==> config.mk <==
export PLATFORM = ihp-sg13g2
export DESIGN_NAME = uart_buffered
export DESIGN_NICKNAME = d
export VERILOG_FILES = /design/src/rtl/uart_buffered.sv
export SDC_FILE = /design/constraint.sdc
export NUM_CORES = 1
export LEC_CHECK = 0
export ABC_AREA = 1
export BUFFER_PORTS_ARGS = -buffer_cell sg13g2_buf_2
export CAP_MARGIN = 20
export CORE_MARGIN = 25
export CORE_UTILIZATION = 62
export CTS_BUF_LIST = sg13g2_buf_4 sg13g2_buf_8
export DETAILED_ROUTE_END_ITERATION = 7
export PLACE_DENSITY = 0.86
export SETUP_SLACK_MARGIN = 0.5
export SLEW_MARGIN = 15
export SYNTH_ARGS = -nofsm -noshare
export SYNTH_HDL_FRONTEND = slang
export SYNTH_HIERARCHICAL = 1
export SYNTH_SLANG_ARGS = --single-unit
==> constraint.sdc <==
create_clock -name clk -period 3.8 [get_ports clk]
set_input_delay 0.76 -clock clk [delete_from_list [all_inputs] [get_ports clk]]
set_output_delay 0.76 -clock clk [all_outputs]
set_load 0.02 [all_outputs]
==> src/rtl/uart_buffered.sv <==
// rtl/uart_buffered.sv - Buffered 8N1 UART with TX/RX FIFOs, sticky errors and level IRQ
//
// uart_fifo: synchronous FIFO, power-of-two DEPTH, pointers one bit wider than the index.
//   clk, rst          : clock, synchronous active-high reset (pointers only)
//   push, wdata       : write side; dropped when full unless a pop happens the same cycle
//   pop, rdata        : read side; rdata is the head entry (combinational), pop ignored when empty
//   empty, full       : occupancy flags
//
// uart_buffered: memory-mapped UART on the CPU chip-select bus.
//   clk, rst          : clock, synchronous active-high reset
//   cs, we, addr      : bus cycle qualifiers and register offset ($00 DATA, $01 STATUS, $02 CONTROL)
//   data_in           : write data
//   data_out          : registered read data, valid the cycle after the read edge
//   tx, rx            : serial line out (idles high) / serial line in (asynchronous)
//   irq               : registered level interrupt

module uart_fifo #(
  parameter int DEPTH = 16,
  parameter int W     = 8
) (
  input  logic         clk,
  input  logic         rst,
  input  logic         push,
  input  logic [W-1:0] wdata,
  input  logic         pop,
  output logic [W-1:0] rdata,
  output logic         empty,
  output logic         full
);
  localparam int AW = $clog2(DEPTH);
  localparam logic [AW:0] FULL_CNT = (AW+1)'(DEPTH);

  logic [W-1:0] mem [DEPTH];
  logic [AW:0]  wptr;
  logic [AW:0]  rptr;
  logic         pop_eff;
  logic         push_eff;

  assign empty    = (wptr == rptr);
  assign full     = ((wptr - rptr) == FULL_CNT);
  assign pop_eff  = pop & ~empty;
  // A pop on a full FIFO frees the slot the push lands in, so both proceed.
  assign push_eff = push & (~full | pop_eff);
  assign rdata    = mem[rptr[AW-1:0]];

  always_ff @(posedge clk) begin
    if (rst) begin
      wptr <= '0;
      rptr <= '0;
    end else begin
      if (push_eff) wptr <= wptr + 1'b1;
      if (pop_eff)  rptr <= rptr + 1'b1;
    end
  end

  always_ff @(posedge clk) begin
    if (push_eff) mem[wptr[AW-1:0]] <= wdata;
  end
endmodule

module uart_buffered #(
  parameter int CLK_FREQ  = 25000000,
  parameter int BAUD_RATE = 9600,
  parameter int TX_DEPTH  = 16,
  parameter int RX_DEPTH  = 16
) (
  input  logic       clk,
  input  logic       rst,
  input  logic       cs,
  input  logic       we,
  input  logic [7:0] addr,
  input  logic [7:0] data_in,
  output logic [7:0] data_out,
  output logic       tx,
  input  logic       rx,
  output logic       irq
);
  localparam int BIT_CYC = CLK_FREQ / BAUD_RATE;
  localparam int TW      = $clog2(BIT_CYC + 1);
  localparam logic [TW-1:0] T_FULL = TW'(BIT_CYC);
  localparam logic [TW-1:0] T_HALF = TW'(BIT_CYC / 2);
  localparam logic [TW-1:0] T_ONE  = TW'(1);
  localparam logic [TW-1:0] T_ZERO = TW'(0);

  typedef enum logic [1:0] {TX_IDLE, TX_START, TX_DATA, TX_STOP} tx_state_t;
  typedef enum logic [1:0] {RX_IDLE, RX_START, RX_DATA, RX_STOP} rx_state_t;

  // Bus decode
  logic rd_en, wr_en;
  assign rd_en = cs & ~we;
  assign wr_en = cs & we;

  // TX path
  tx_state_t     tx_state;
  logic [TW-1:0] tx_timer;
  logic [2:0]    tx_idx;
  logic [7:0]    tx_shift;
  logic          tx_busy_q;
  logic          tx_empty, tx_full, tx_pop, tx_expire, tx_idle;
  logic [7:0]    tx_rdata;

  assign tx_expire = (tx_timer == T_ONE);
  assign tx_pop    = ~tx_empty & ((tx_state == TX_IDLE) | ((tx_state == TX_STOP) & tx_expire));
  // tx lags the state by one cycle, so idle is only reported once the stop bit has left the pin.
  assign tx_idle   = tx_empty & (tx_state == TX_IDLE) & ~tx_busy_q;

  uart_fifo #(.DEPTH(TX_DEPTH), .W(8)) u_tx_fifo (
    .clk   (clk),
    .rst   (rst),
    .push  (wr_en & (addr == 8'h00)),
    .wdata (data_in),
    .pop   (tx_pop),
    .rdata (tx_rdata),
    .empty (tx_empty),
    .full  (tx_full)
  );

  always_ff @(posedge clk) begin
    if (rst) begin
      tx_state  <= TX_IDLE;
      tx_timer  <= T_ZERO;
      tx_idx    <= 3'd0;
      tx_shift  <= 8'h00;
      tx_busy_q <= 1'b0;
      tx        <= 1'b1;
    end else begin
      tx_busy_q <= (tx_state != TX_IDLE);
      if (tx_timer != T_ZERO) tx_timer <= tx_timer - T_ONE;
      case (tx_state)
        TX_IDLE: begin
          tx <= 1'b1;
          if (!tx_empty) begin
            tx_shift <= tx_rdata;
            tx_timer <= T_FULL;
            tx_state <= TX_START;
          end
        end
        TX_START: begin
          tx <= 1'b0;
          if (tx_expire) begin
            tx_timer <= T_FULL;
            tx_idx   <= 3'd0;
            tx_state <= TX_DATA;
          end
        end
        TX_DATA: begin
          tx <= tx_shift[0];
          if (tx_expire) begin
            tx_shift <= {1'b0, tx_shift[7:1]};
            tx_timer <= T_FULL;
            if (tx_idx == 3'd7) tx_state <= TX_STOP;
            else                tx_idx   <= tx_idx + 3'd1;
          end
        end
        TX_STOP: begin
          tx <= 1'b1;
          if (tx_expire) begin
            // Chain straight into the next frame so back-to-back bytes have no idle gap.
            if (!tx_empty) begin
              tx_shift <= tx_rdata;
              tx_timer <= T_FULL;
              tx_state <= TX_START;
            end else begin
              tx_state <= TX_IDLE;
            end
          end
        end
        default: tx_state <= TX_IDLE;
      endcase
    end
  end

  // RX path
  rx_state_t     rx_state;
  logic [TW-1:0] rx_timer;
  logic [2:0]    rx_idx;
  logic [7:0]    rx_shift;
  logic          rx_meta, rx_sync, rx_prev;
  logic          rx_fall, rx_expire, rx_stop_edge, rx_push;
  logic          rx_empty, rx_full;
  logic [7:0]    rx_rdata;

  assign rx_fall      = rx_prev & ~rx_sync;
  assign rx_expire    = (rx_timer == T_ONE);
  assign rx_stop_edge = (rx_state == RX_STOP) & rx_expire;
  assign rx_push      = rx_stop_edge & rx_sync & ~rx_full;

  uart_fifo #(.DEPTH(RX_DEPTH), .W(8)) u_rx_fifo (
    .clk   (clk),
    .rst   (rst),
    .push  (rx_push),
    .wdata (rx_shift),
    .pop   (rd_en & (addr == 8'h00)),
    .rdata (rx_rdata),
    .empty (rx_empty),
    .full  (rx_full)
  );

  always_ff @(posedge clk) begin
    if (rst) begin
      rx_meta <= 1'b1;
      rx_sync <= 1'b1;
      rx_prev <= 1'b1;
    end else begin
      rx_meta <= rx;
      rx_sync <= rx_meta;
      rx_prev <= rx_sync;
    end
  end

  always_ff @(posedge clk) begin
    if (rst) begin
      rx_state <= RX_IDLE;
      rx_timer <= T_ZERO;
      rx_idx   <= 3'd0;
      rx_shift <= 8'h00;
    end else begin
      if (rx_timer != T_ZERO) rx_timer <= rx_timer - T_ONE;
      case (rx_state)
        RX_IDLE: begin
          if (rx_fall) begin
            rx_timer <= T_HALF;
            rx_state <= RX_START;
          end
        end
        RX_START: begin
          if (rx_expire) begin
            if (rx_sync) begin
              rx_state <= RX_IDLE;
            end else begin
              rx_timer <= T_FULL;
              rx_idx   <= 3'd0;
              rx_state <= RX_DATA;
            end
          end
        end
        RX_DATA: begin
          if (rx_expire) begin
            rx_shift <= {rx_sync, rx_shift[7:1]};
            rx_timer <= T_FULL;
            if (rx_idx == 3'd7) rx_state <= RX_STOP;
            else                rx_idx   <= rx_idx + 3'd1;
          end
        end
        RX_STOP: begin
          if (rx_expire) rx_state <= RX_IDLE;
        end
        default: rx_state <= RX_IDLE;
      endcase
    end
  end

  // Registers, read mux and interrupt
  logic       rx_ovr, rx_fe, rxie, txie;
  logic       status_w1c;
  logic [7:0] status;

  assign status_w1c = wr_en & (addr == 8'h01);
  assign status = {2'b00, tx_full, rx_fe, rx_ovr, tx_idle, ~rx_empty, ~tx_full};

  always_ff @(posedge clk) begin
    if (rst) begin
      rx_ovr   <= 1'b0;
      rx_fe    <= 1'b0;
      rxie     <= 1'b0;
      txie     <= 1'b0;
      data_out <= 8'h00;
      irq      <= 1'b0;
    end else begin
      // Set terms are OR'd last so a new error wins over a same-cycle clear.
      rx_ovr <= (rx_ovr & ~(status_w1c & data_in[3])) | (rx_stop_edge & rx_sync & rx_full);
      rx_fe  <= (rx_fe  & ~(status_w1c & data_in[4])) | (rx_stop_edge & ~rx_sync);
      if (wr_en && addr == 8'h02) begin
        rxie <= data_in[0];
        txie <= data_in[1];
      end
      if (rd_en) begin
        case (addr)
          8'h00:   data_out <= rx_empty ? 8'h00 : rx_rdata;
          8'h01:   data_out <= status;
          8'h02:   data_out <= {6'b000000, txie, rxie};
          default: data_out <= 8'h00;
        endcase
      end
      irq <= (rxie & ~rx_empty) | (txie & tx_empty);
    end
  end
endmodule

After elaboration in Yosys (flattened, before gate mapping)
Memories as Yosys holds them, arrays and structs flattened. A register that Yosys moved wholly into a read port is not among the register bits.
Index checks and enable logic that the tools add are counted.
Widths: inputs -> output; s select.

storage, ports and cells
  input bits = 21
  word-level logic and storage cells = 171
  output and inout port bits = 10
  register bits = 88
  memories kept = 2
  bits in writable memories = 256

cells by class
  multiplexer cells = 49
  bitwise logic cells = 40
  reductions and logical operators = 18
  eq/ne operators = 29
  $add $sub $neg = 10

memories
  name           words  bits a word  read ports  clocked after Yosys merged registers in  wr ports  RTL line  RTL
  u_rx_fifo.mem  16     8            1           1                                        1         33        logic [W-1:0] mem [DEPTH];
  u_tx_fifo.mem  16     8            1           1                                        1         33

operators with widths
  kind                   number
  $mux 12                9
  $pmux 12 s3            2
  $pmux 8 s3             2
  $mux 8                 4
  $ne 2x2->1 const B     13
  $and 1x1->1            25
  $eq 12x1->1 const B    2
  $reduce_bool 12->1     2
  $sub 12x1->12 const B  2
  $mux 2                 11
  $mux 3                 7
  $add 5x1->5 const B    4
  $mux 4                 4
  $pmux 2 s4             2
  $reduce_and 5->1       3
  $pmux 3 s2             2
  $eq 5x5->1             2
  $eq 5x5->1 const B     2
  $sub 5x5->5            2
  $not 1->1              9
  $eq 2x2->1 const B     4
  $eq 8x1->1 const B     1
  $eq 8x2->1 const B     1
  $logic_not 8->1        1
  14 further kinds       30

Depth between registers and ports, before layout
Gate-level depths: netlist of the first run.

  depth in word-level cells = 9
  gate-level depth with buffers = 19
  depth with buffers taken out = 15

Cells and area by module
Netlist of the first run, hierarchy kept.

modules (own cells, without submodules)
  module                 area an instance (µm²)  cells each  seq. area each (µm²)  instances
  uart_fifo (u_tx_fifo)  13916.3                 967         6956.4                1
  uart_fifo (u_rx_fifo)  13889.0                 965         6956.4                1
  uart_buffered          6337.4                  419         3331.2                1

Least setup slack after synthesis of the first run
No wires, ideal clock.

  path kind = input to register
  start = input addr[4]
  end = memory u_rx_fifo.mem[15][6]
  path buffers = 2
  cell stages on the path = 15
  data arrival time = 1820 ps
  library setup time = 126 ps
  path slack = 1853 ps
  data required time = 3674 ps
  cell sequence = nor2_1 nand2_1 nor2_1 inv_1 nor2_1 nand2_1 inv_1 nand2_2 nand3_1 buf_8 nand2_2 nor2_2 buf_8 nand2_1 o21ai_1

between the ends
  cells in the longest elaborated chain, start to end = 7

RTL lines
  element                       RTL line  RTL
  start: declaration            71        input logic [7:0] addr,
  $logic_not 8->1               193       .pop (rd_en & (addr == 8'h00)),
  $and 1x1->1                   193
  $and 1x1->1                   41        assign pop_eff = pop & ~empty;
  $or 1x1->1                    43        assign push_eff = push & (~full | pop_eff);
  $and 1x1->1                   43
  $mux 1                        57        if (push_eff) mem[wptr[AW-1:0]] <= wdata;
  $mux 1 (implied by the code)  57
  end: declaration              33

Every way passes these cells.

Worst setup path in the final report of the first run
  start = register u_tx_fifo.wptr[3]
  end = memory u_tx_fifo.mem[0][7]

between the ends
  cells in the longest elaborated chain, start to end = 8
  elaborated cells between the ends (all ways) = 11
  those cells by class = 1 x add/sub; 2 x eq/ne; 2 x mux; 6 x bitwise

RTL lines
  element                       RTL line  RTL
  start: declaration            34        logic [AW:0] wptr;
  start signal: assignment      51        if (push_eff) wptr <= wptr + 1'b1;
  $eq 5x5->1                    39        assign empty = (wptr == rptr);
  net tx_empty                  99        logic tx_empty, tx_full, tx_pop, tx_expire, tx_idle;
  $not 1->1                     103       assign tx_pop = ~tx_empty & ((tx_state == TX_IDLE) | ((tx_state == TX_STOP) & tx_expire));
  $and 1x1->1                   103
  net tx_pop                    99
  $and 1x1->1                   41
  $or 1x1->1                    43
  $and 1x1->1                   43
  $mux 1                        57
  $mux 1 (implied by the code)  57
  end: declaration              33

The timed path passes the listed nets, and every way through them passes these cells.

==> metrics.txt, run 1 <==
status=finished, final reports clean; worst slew pin tran=0.648 ns; Mapped Cells=about 2400; Synth top area share=50.5%; setup bufs post-CTS=0; Yosys cell types=35; R2R Setup Slk=1.07 ns; Worst setup startpoint=u_tx_fifo/wptr[3]$_SDFFE_PP0P_; Root Driver=buf_8; H-tree depth=3; synth warn=5; arrival time at the worst endpoint=just under 3 ns; most common cell after layout, fill and taps aside=nand2_1; Seq pwr share=67.8%; final setup fails=0; 1st-iter DRT viols=between 1000 and 1500; max-fanout violation count=0; Period minus WS final=approximately 2.7 ns; die width=285 um; Synth area leaders=dfrbpq_1 51%, nand2_1 15%, nand3_1 6.0%, a21oi_1 4.8%, o21ai_1 4.6%; vias in the first global route=15900; maxcap violations=0; TAP cells=0; Cell Int Power=6.34 mW; CTS buffer count=53; Multi-input gate area=13800 um2; clock network fraction of design power=about a quarter; Ports=31; nets=2786; register bit count reported by yosys=roughly 350; TritonRoute pass-1 iters=5; Fill cells=2540; PwrDens=202 nW/um2; vias after detailed routing=16600; Initial Util=63.3%; sequential cell area=17200 um2; Net Sw Frac=16.3%; startpoint type of the worst setup path=register; Layout area overhead=9.85%; Worst slew margin=about three quarters; commonest non-fill, non-tap cells in the layout=687 x nand2_1, 352 x dfrbpq_1, 352 x tiehi; GRT Metal2 Usage=28.4%; Clock Pin Slew Worst Setup and Hold Paths=0.03 ns; GRT Metal3 Usage=14.7%; CP Capture Point=u_tx_fifo/mem[0][7]$_DFFE_PP_; placed cell areas=36200 um2; die area=81000 um2; Num Clock Sinks=352; setup TNS=0 ns; worst skew pair latency=0.30 ns; Critical R2R Capture=u_tx_fifo/mem[0][7]$_DFFE_PP_; Via density=6.01; # rows=61; Synth Cell Area=34100 um2; worst hold-check path type=register to register; reg2reg path depth=16; die height=285 um; Core Area=between 50000 and 60000 um2; CP required=3.97 ns; drt drc=0; GRT Util Overall=10.6%; Tcrit/Tclk final=71.9%; Combinational Power Share=around 5.6%; Max Fclk=366 MHz; # port buffers=30; drt total wl=66600 um; share of layout cells above drive strength 1=under 10%; Final Max Tran Viols=0; leakage power total=1200 nW; DPL Wire Length=roughly 51000 um; Antenna Nets Post-Route=0; CTS Hold Bufs=0; hold slack final=0.278 ns; worst slack, placed=0.985 ns; initial antenna violation count=0; GPL Wtd Cong=0.516; maximum VDD drop=roughly 0.004 V; Synth area leader=dfrbpq_1; Setup Crit Path Kind=register to register; number of diodes=0; post-CTS resize count=0; Mean Syn Cell Area=14.5 um2; critical path fanouts, max=8; worst hold path depth=1; Metal4 GRT Util=less than 1%; Longest Clk Path Bufs=3; RSZ-0062 raised after global routing=false; post-route setup slack=1.07 ns; Critical R2R Launch=u_tx_fifo/wptr[3]$_SDFFE_PP0P_; type of element capturing the critical path=register; Hold Fails Final Rpt=0; register area share after synthesis=50.5%; Switching Power=1.24 mW; CTS tree=done; Final Instance Area=37500 um2; largest net degree at the start of global routing=9; first-pass GRT wire length=104000 um; global route overflow=0; Worst Skew=between 0.01 and 0.015 ns; post-DR wirelength/cell=24.1 um; GR peak layer=Metal2
[worst min path at each step]
stage	slack (ns)	end	from
floorplan	0.25	rx_sync$_SDFF_PP1_	rx_meta$_SDFF_PP1_
global placement	0.27	rx_sync$_SDFF_PP1_	rx_meta$_SDFF_PP1_
detailed placement	0.27	rx_sync$_SDFF_PP1_	rx_meta$_SDFF_PP1_
CTS	0.28	rx_sync$_SDFF_PP1_	rx_meta$_SDFF_PP1_
global route	0.30	rx_sync$_SDFF_PP1_	rx_meta$_SDFF_PP1_
finish	0.28	rx_sync$_SDFF_PP1_	rx_meta$_SDFF_PP1_
[flip-flops by register name, indices dropped and copies added (netlist names), 2 cells and up, named ones only]
register and cells:
u_rx_fifo/wptr 5, u_rx_fifo/mem 128, tx_idx 3, rx_state 2, tx_shift 8, tx_timer 12, u_rx_fifo/rptr 5, data_out 8
u_tx_fifo/rptr 5, u_tx_fifo/mem 128, rx_idx 3, rx_timer 12, tx_state 2, u_tx_fifo/wptr 5, rx_shift 8
[synthesized netlist by cell type (all sizes together)]
| library cell | count |
|---|---|
| a21oi | 182 |
| o21ai | 174 |
| a21o | 1 |
| nand2 | 765 |
| nor2 | 91 |
| nor4 | 2 |
| and2 | 10 |
| nor2b | 34 |
| nor3 | 40 |
| nand3b | 7 |
| or3 | 1 |
| buf | 183 |
| nand4 | 34 |
| inv | 190 |
| dfrbpq | 352 |
| xnor2 | 13 |
| xor2 | 3 |
| tiehi | 3 |
| nand3 | 226 |
| a22oi | 18 |
| or2 | 1 |
| nand2b | 21 |
[metrics by stage]
stage / cells / utilization, % / power (mW)
5_1_grt: 2767 / 69.6 / 7.78
6_report: 2767 / 69.6 / 7.58
3_5_place_dp: 2710 / 67.1 / 5.60
2_1_floorplan: 2700 / - / 5.51
4_1_cts: 2767 / 69.6 / 7.58
3_3_place_gp: 2710 / 67.1 / 5.58
[layout make-up]
class,count,area share [%]
clock buffers,57,3.58
inverters,190,2.87
multi-input cells,1623,36.9
flip-flops and latches,352,46.0
tie cells,352,6.81
repair buffers,193,3.88
[per-layer routing]
metal	share of wire [%]	vias to the layer above	wire (um)
Metal2	52	7526	34900
Metal4	8.7	4	5810
Metal5	0.032	-	21
Metal3	39	797	25800
Metal1	-	8314	-
[critical path: stages, from the launching register on]
cell and delay (ns):
dfrbpq_1 0.33, nand2_2 0.10, nand2_2 0.05, nor2_2 0.05
nand2_2 0.04, inv_2 0.03, nand2_2 0.04, inv_1 0.16
nor3_1 0.35, nand2_2 0.16, nand3_1 0.17, buf_1 0.18
buf_1 0.18, nand3_1 0.24, nor2b_1 0.32, nand2_1 0.14
nand2_1 0.07
[kinds of logic after synthesis]
kind of cell | after synthesis | synth area share [%]
buf+inv | 373 | 8.93
other cells | 3 | 0.0638
xor+xnor | 16 | 0.680
simple gates | 1232 | 29.7
compound gates | 375 | 10.1
flops | 352 | 50.5
[power groups by stage]
stage	Combinational (mW)	Sequential, mW	Clock, mW
after CTS	0.419	5.14	2.02
final	0.428	5.14	2.01
after global placement	0.392	5.19	0
after detailed placement	0.412	5.19	0
after floorplan	0.327	5.18	0
after global routing	0.482	5.14	2.15
No activity file was read; power rests on OpenSTA's default activity.
==> run 2, diff against run 1 <==
CORE_UTILIZATION = 57   (was 62)
PLACE_DENSITY = 0.83   (was 0.86)
clock period = 2.4 ns   (was 3.8 ns; I/O delays follow)
==> run 2 against run 1 <==
Net effect: register-to-register slack worse by 0.71 ns; largest power group unchanged; largest cell class unchanged; setup slack lost 0.71 ns; sequential power grew 59%; clock power rose by 59%; combinational power increased by 79%; sequential share of layout area down 2.4 points.
==> metrics.txt, run 2 (synthesized netlist as in run 1, its figures left out) <==
die area=86900 um2; Final Instance Area=slightly below 40000 um2; CP max stage delay=0.20 ns; drt drc=0; first-pass GRT wire length=105000 um; 1st-iter DRT viols=1535; global route overflow=0; Max Fclk=489 MHz; Root Driver=buf_8; cell with the largest stage delay on the worst path=dfrbpq_2; H-tree depth=3; worst skew pair latency=0.30 ns; Antenna Nets Post-Route=0; critical path fanouts, max=4; vias in the first global route=16100; Longest Clk Path Bufs=3; # port buffers=30; CTS tree=done; PwrDens=around 310 nW/um2; number of diodes=0; CTS buffer count=53; family with the most delay on the worst path=buffers and inverters; CP cell instances=inv_1 > nor3_2 > nand4_1 > buf_1 > buf_2 > buf_2 > buf_1 > buf_1 > buf_1 > buf_1 > buf_2 > buf_2 > buf_2 > buf_2 > buf_1 > buf_1 > buf_1 > a21oi_2 > buf_1 > a21oi_2 > nor2_2; commonest non-fill, non-tap cells in the layout=517 x nand2_1, 352 x tiehi, 341 x dfrbpq_1; Worst Skew=0.0144 ns; leakage power total=1440 nW; largest net degree at the start of global routing=9; worst slew pin tran=0.439 ns; startpoint type of the worst setup path=register; initial antenna violation count=0; Via density=around 6.0; Core Area=59000 um2; drt total wl=70500 um; GRT Util Overall=10.1%; Ports=31; share of layout cells above drive strength 1=16.8%; Layout area overhead=16.1%; placed cell areas=36500 um2; setup TNS=0 ns; Tcrit/Tclk final=85.2%; Period minus WS final=~2.0 ns; RSZ-0062 raised after global routing=true; Final Max Tran Viols=0; Initial Util=57.9%; Clock Pin Slew Worst Setup and Hold Paths=0.03 ns; Buf+Inv Stages, Crit Path=16; Hold Fails Final Rpt=0; most common cell after layout, fill and taps aside=nand2_1; Num Clock Sinks=352; post-DR wirelength/cell=approximately 24 um; die height=295 um; worst hold-check path type=register to register; type of element capturing the critical path=register; maximum VDD drop=0.00665 V; hold slack final=0.270 ns; maxcap violations=0; CTS Hold Bufs=0; status=finished, final reports clean; Critical Path Most Common Cell=buf_1; TAP cells=0; GPL Wtd Cong=0.486; arrival time at the worst endpoint=2.21 ns; CP required=~2.6 ns; die width=295 um; Worst slew margin=82.5%; DPL Wire Length=52100 um; # rows=64; final setup fails=0; max-fanout violation count=0; TritonRoute pass-1 iters=5; vias after detailed routing=17200; Setup Crit Path Kind=register to register; nets=2899
run 2: worst register-to-register path: cells and delay by family (launching register included):
kind                   cells  stage delay (ns)
AND/OR/NAND/NOR            3             0.38
flip-flops                 1             0.20
AO/OA/AOI/OAI              2             0.14
buffers and inverters     16             1.20
run 2: per-layer routing:
metal | routed length (um) | track usage, % | share of wire [%] | vias up
Metal5 | 61 | 0 | 0.086 | -
Metal4 | 7150 | 1.02 | 10 | 10
Metal2 | 37000 | 27.0 | 52 | 7724
Metal1 | - | - | - | 8538
Metal3 | 26400 | 14.0 | 37 | 881
run 2: per-stage QoR:
stage / setup WS (ns) / power, mW / std cells / utilization, %
floorplan: 0.725 / 8.72 / 2700 / -
global placement: 0.246 / 8.84 / 2756 / 61.9
detailed placement: 0.149 / 8.88 / 2756 / 61.9
CTS: 0.507 / 12.0 / 2848 / 64.8
global route: 0.239 / 12.4 / 2880 / 67.2
finish: 0.355 / 12.1 / 2880 / 67.2
run 2: repair_timing:
| action | in CTS | in global routing |
|---|---|---|
| setup endpoints to repair | 132 | 260 |
| gates resized for setup | 21 | 276 |
| setup buffers | 35 | 32 |
| pin swaps | 6 | 42 |
run 2: report_power, final:
group | switching [mW] | internal (mW)
Combinational | 0.503 | 0.262
Sequential | 0.0649 | 8.08
Clock | 1.45 | 1.75
Total | 2.02 | 10.1
run 2: cell type report:
cell class	instances	area (um2)
Inverter	190	1080
Fill cell	2770	19300
Clock buffer	57	1340
Timing Repair Buffer	306	2830
Sequential cell	352	17300
Tie cell	352	2550
Multi-Input combinational cell	1623	14600
run 2: path summary, 6_finish.rpt:
check	end	from	depth (start not counted)	slack (ns)
worst max-delay path	tx_idx[2]$_SDFFE_PP0P_	tx_timer[0]$_SDFF_PP0_	21	0.35
worst min-delay path	tx_timer[0]$_SDFF_PP0_	tx_timer[0]$_SDFF_PP0_	1	0.27
worst max register to register	tx_idx[2]$_SDFFE_PP0P_	tx_timer[0]$_SDFF_PP0_	21	0.35
worst min register to register	tx_timer[0]$_SDFF_PP0_	tx_timer[0]$_SDFF_PP0_	1	0.27
==> run 3, diff against run 2 <==
CORE_ASPECT_RATIO = 1.5   (was default)
CORE_MARGIN = default   (was 25)
==> run 3 against run 2 <==
Net effect: register-to-register slack got worse by 0.03 ns; fmax decreased by 1.4%; design area increased by 0.30%; final cell count increased by 0.80%; via count increased by 1.8%; flip-flop and latch count unchanged; setup slack got worse by 0.028 ns; worst hold slack improved by 0.0021 ns; non-clock buffer count increased by 23; first-iteration DRC count decreased by 10%.
==> metrics.txt, run 3 (synthesized netlist as in run 1, its figures left out) <==
type of element capturing the critical path=register; maximum VDD drop=0.0137 V; die width=235 um; Hold Fails Final Rpt=0; global route overflow=0; Critical Path Most Common Cell=buf_1; CTS tree=done; drt drc=0; worst hold-check path type=register to register; Via density=6.02; vias after detailed routing=approximately 17000; most common cell after layout, fill and taps aside=nand2_1; Max Fclk=482 MHz; H-tree depth=3; max-fanout violation count=0; maxcap violations=0; CP max stage delay=0.19 ns; post-DR wirelength/cell=24.9 um; CP required=approximately 2.6 ns; nets=2922; total power=12.3 mW; # port buffers=30; startpoint type of the worst setup path=register; Worst Skew=roughly 0.0084 ns; commonest non-fill, non-tap cells in the layout=550 x nand2_1, 352 x tiehi, 335 x dfrbpq_1; final setup fails=0; Tcrit/Tclk final=86.4%; Final Instance Area=39800 um2; critical path fanouts, max=4; vias in the first global route=16100; initial antenna violation count=0; Core Area=roughly 60000 um2; GRT Util Overall=11.7%; CP cell instances=inv_2 > nand2_2 > buf_1 > buf_2 > buf_1 > buf_1 > buf_1 > buf_1 > buf_1 > buf_1 > buf_1 > buf_1 > buf_1 > buf_1 > buf_2 > or3_1 > nor3_2 > buf_2 > inv_4 > nor2_2 > nand2_2 > a21oi_1; leakage power total=1400 nW; first-pass GRT wire length=about 110000 um; TAP cells=0; cell with the largest stage delay on the worst path=dfrbpq_2; TritonRoute pass-1 iters=5; share of layout cells above drive strength 1=approximately 16%; hold slack final=0.272 ns; setup TNS=0 ns; Initial Util=58.1%; Ports=31; drt total wl=72400 um; Clock Pin Slew Worst Setup and Hold Paths=0.03 ns; placed cell areas=between 30000 and 40000 um2; Final Max Tran Viols=0; Period minus WS final=2.07 ns; RSZ-0062 raised after global routing=true; Num Clock Sinks=352; Antenna Nets Post-Route=0; PwrDens=between 300 and 400 nW/um2; Setup Crit Path Kind=register to register; status=finished, final reports clean; largest net degree at the start of global routing=9; Root Driver=buf_8; 1st-iter DRT viols=between 1000 and 1500; CTS buffer count=53; DPL Wire Length=54100 um; die height=335 um; number of diodes=0; Longest Clk Path Bufs=3; GPL Wtd Cong=0.477; worst skew pair latency=0.30 ns; # rows=78; arrival time at the worst endpoint=2.24 ns; die area=78600 um2; Worst slew margin=between 70% and 80%; Layout area overhead=16.5%; worst slew pin tran=0.546 ns
## run 3: cell count changes in the layout (fill, tap and decap cells not counted), moves of 7 or more
cell / delta
inv_1: -9
nand2_2: -33
inv_2: +8
a21oi_2: +7
buf_1: +23
a21oi_1: -7
nand2_1: +33
## run 3: final timing paths
| check | from | endpoint | slack, ns | depth (start not counted) |
|---|---|---|---|---|
| hold reg to reg | rx_meta$_SDFF_PP1_ | rx_sync$_SDFF_PP1_ | 0.27 | 1 |
| setup reg to reg | tx_timer[7]$_SDFF_PP0_ | tx_timer[2]$_SDFF_PP0_ | 0.33 | 22 |
| setup / recovery | tx_timer[7]$_SDFF_PP0_ | tx_timer[2]$_SDFF_PP0_ | 0.33 | 22 |
| hold / removal | rx_meta$_SDFF_PP1_ | rx_sync$_SDFF_PP1_ | 0.27 | 1 |
## run 3: routing by layer
metal   global-route usage, %  wire (um)
Metal4                   2.01       9110
Metal2                   33.4      39500
Metal3                   13.7      23800
Metal5                      0         48
## run 3: power by group
| part | internal [mW] | total, mW | switching, mW |
|---|---|---|---|
| clock | 1.75 | 3.22 | 1.47 |
| combinational | 0.321 | 0.882 | 0.561 |
| sequential | 8.08 | 8.15 | 0.0685 |
## run 3: what timing repair did
action / CTS / global route
hold buffers: 0 / 0
gates resized for setup: 162 / 120
endpoints found under the setup margin: 199 / 287
pin swaps: 11 / 30
setup buffers: 34 / 37
## run 3: critical path, delay by kind of cell (launching register included)
kind / cells / cell delay, ns
buffers and inverters: 16 / 1.09
AND/OR/NAND/NOR: 5 / 0.57
flip-flops: 1 / 0.19
AO/OA/AOI/OAI: 1 / 0.09
## run 3: per-stage QoR
step	utilization (%)	setup WS [ns]	instances
finish	67.7	0.326	2903
global route	67.7	0.240	2903
CTS	66.4	0.426	2866
detailed placement	62.5	0.184	2775
global placement	62.5	0.248	2775
floorplan	-	0.725	2700
## run 3: area by class of cell
| class | instances | area [um2] |
|---|---|---|
| Timing Repair Buffer | 329 | 3000 |
| Multi-Input combinational cell | 1623 | 14500 |
| Tie cell | 352 | 2550 |
| Fill cell | 2828 | 19000 |
| Inverter | 190 | 1100 |
| Sequential cell | 352 | 17300 |
| Clock buffer | 57 | 1340 |
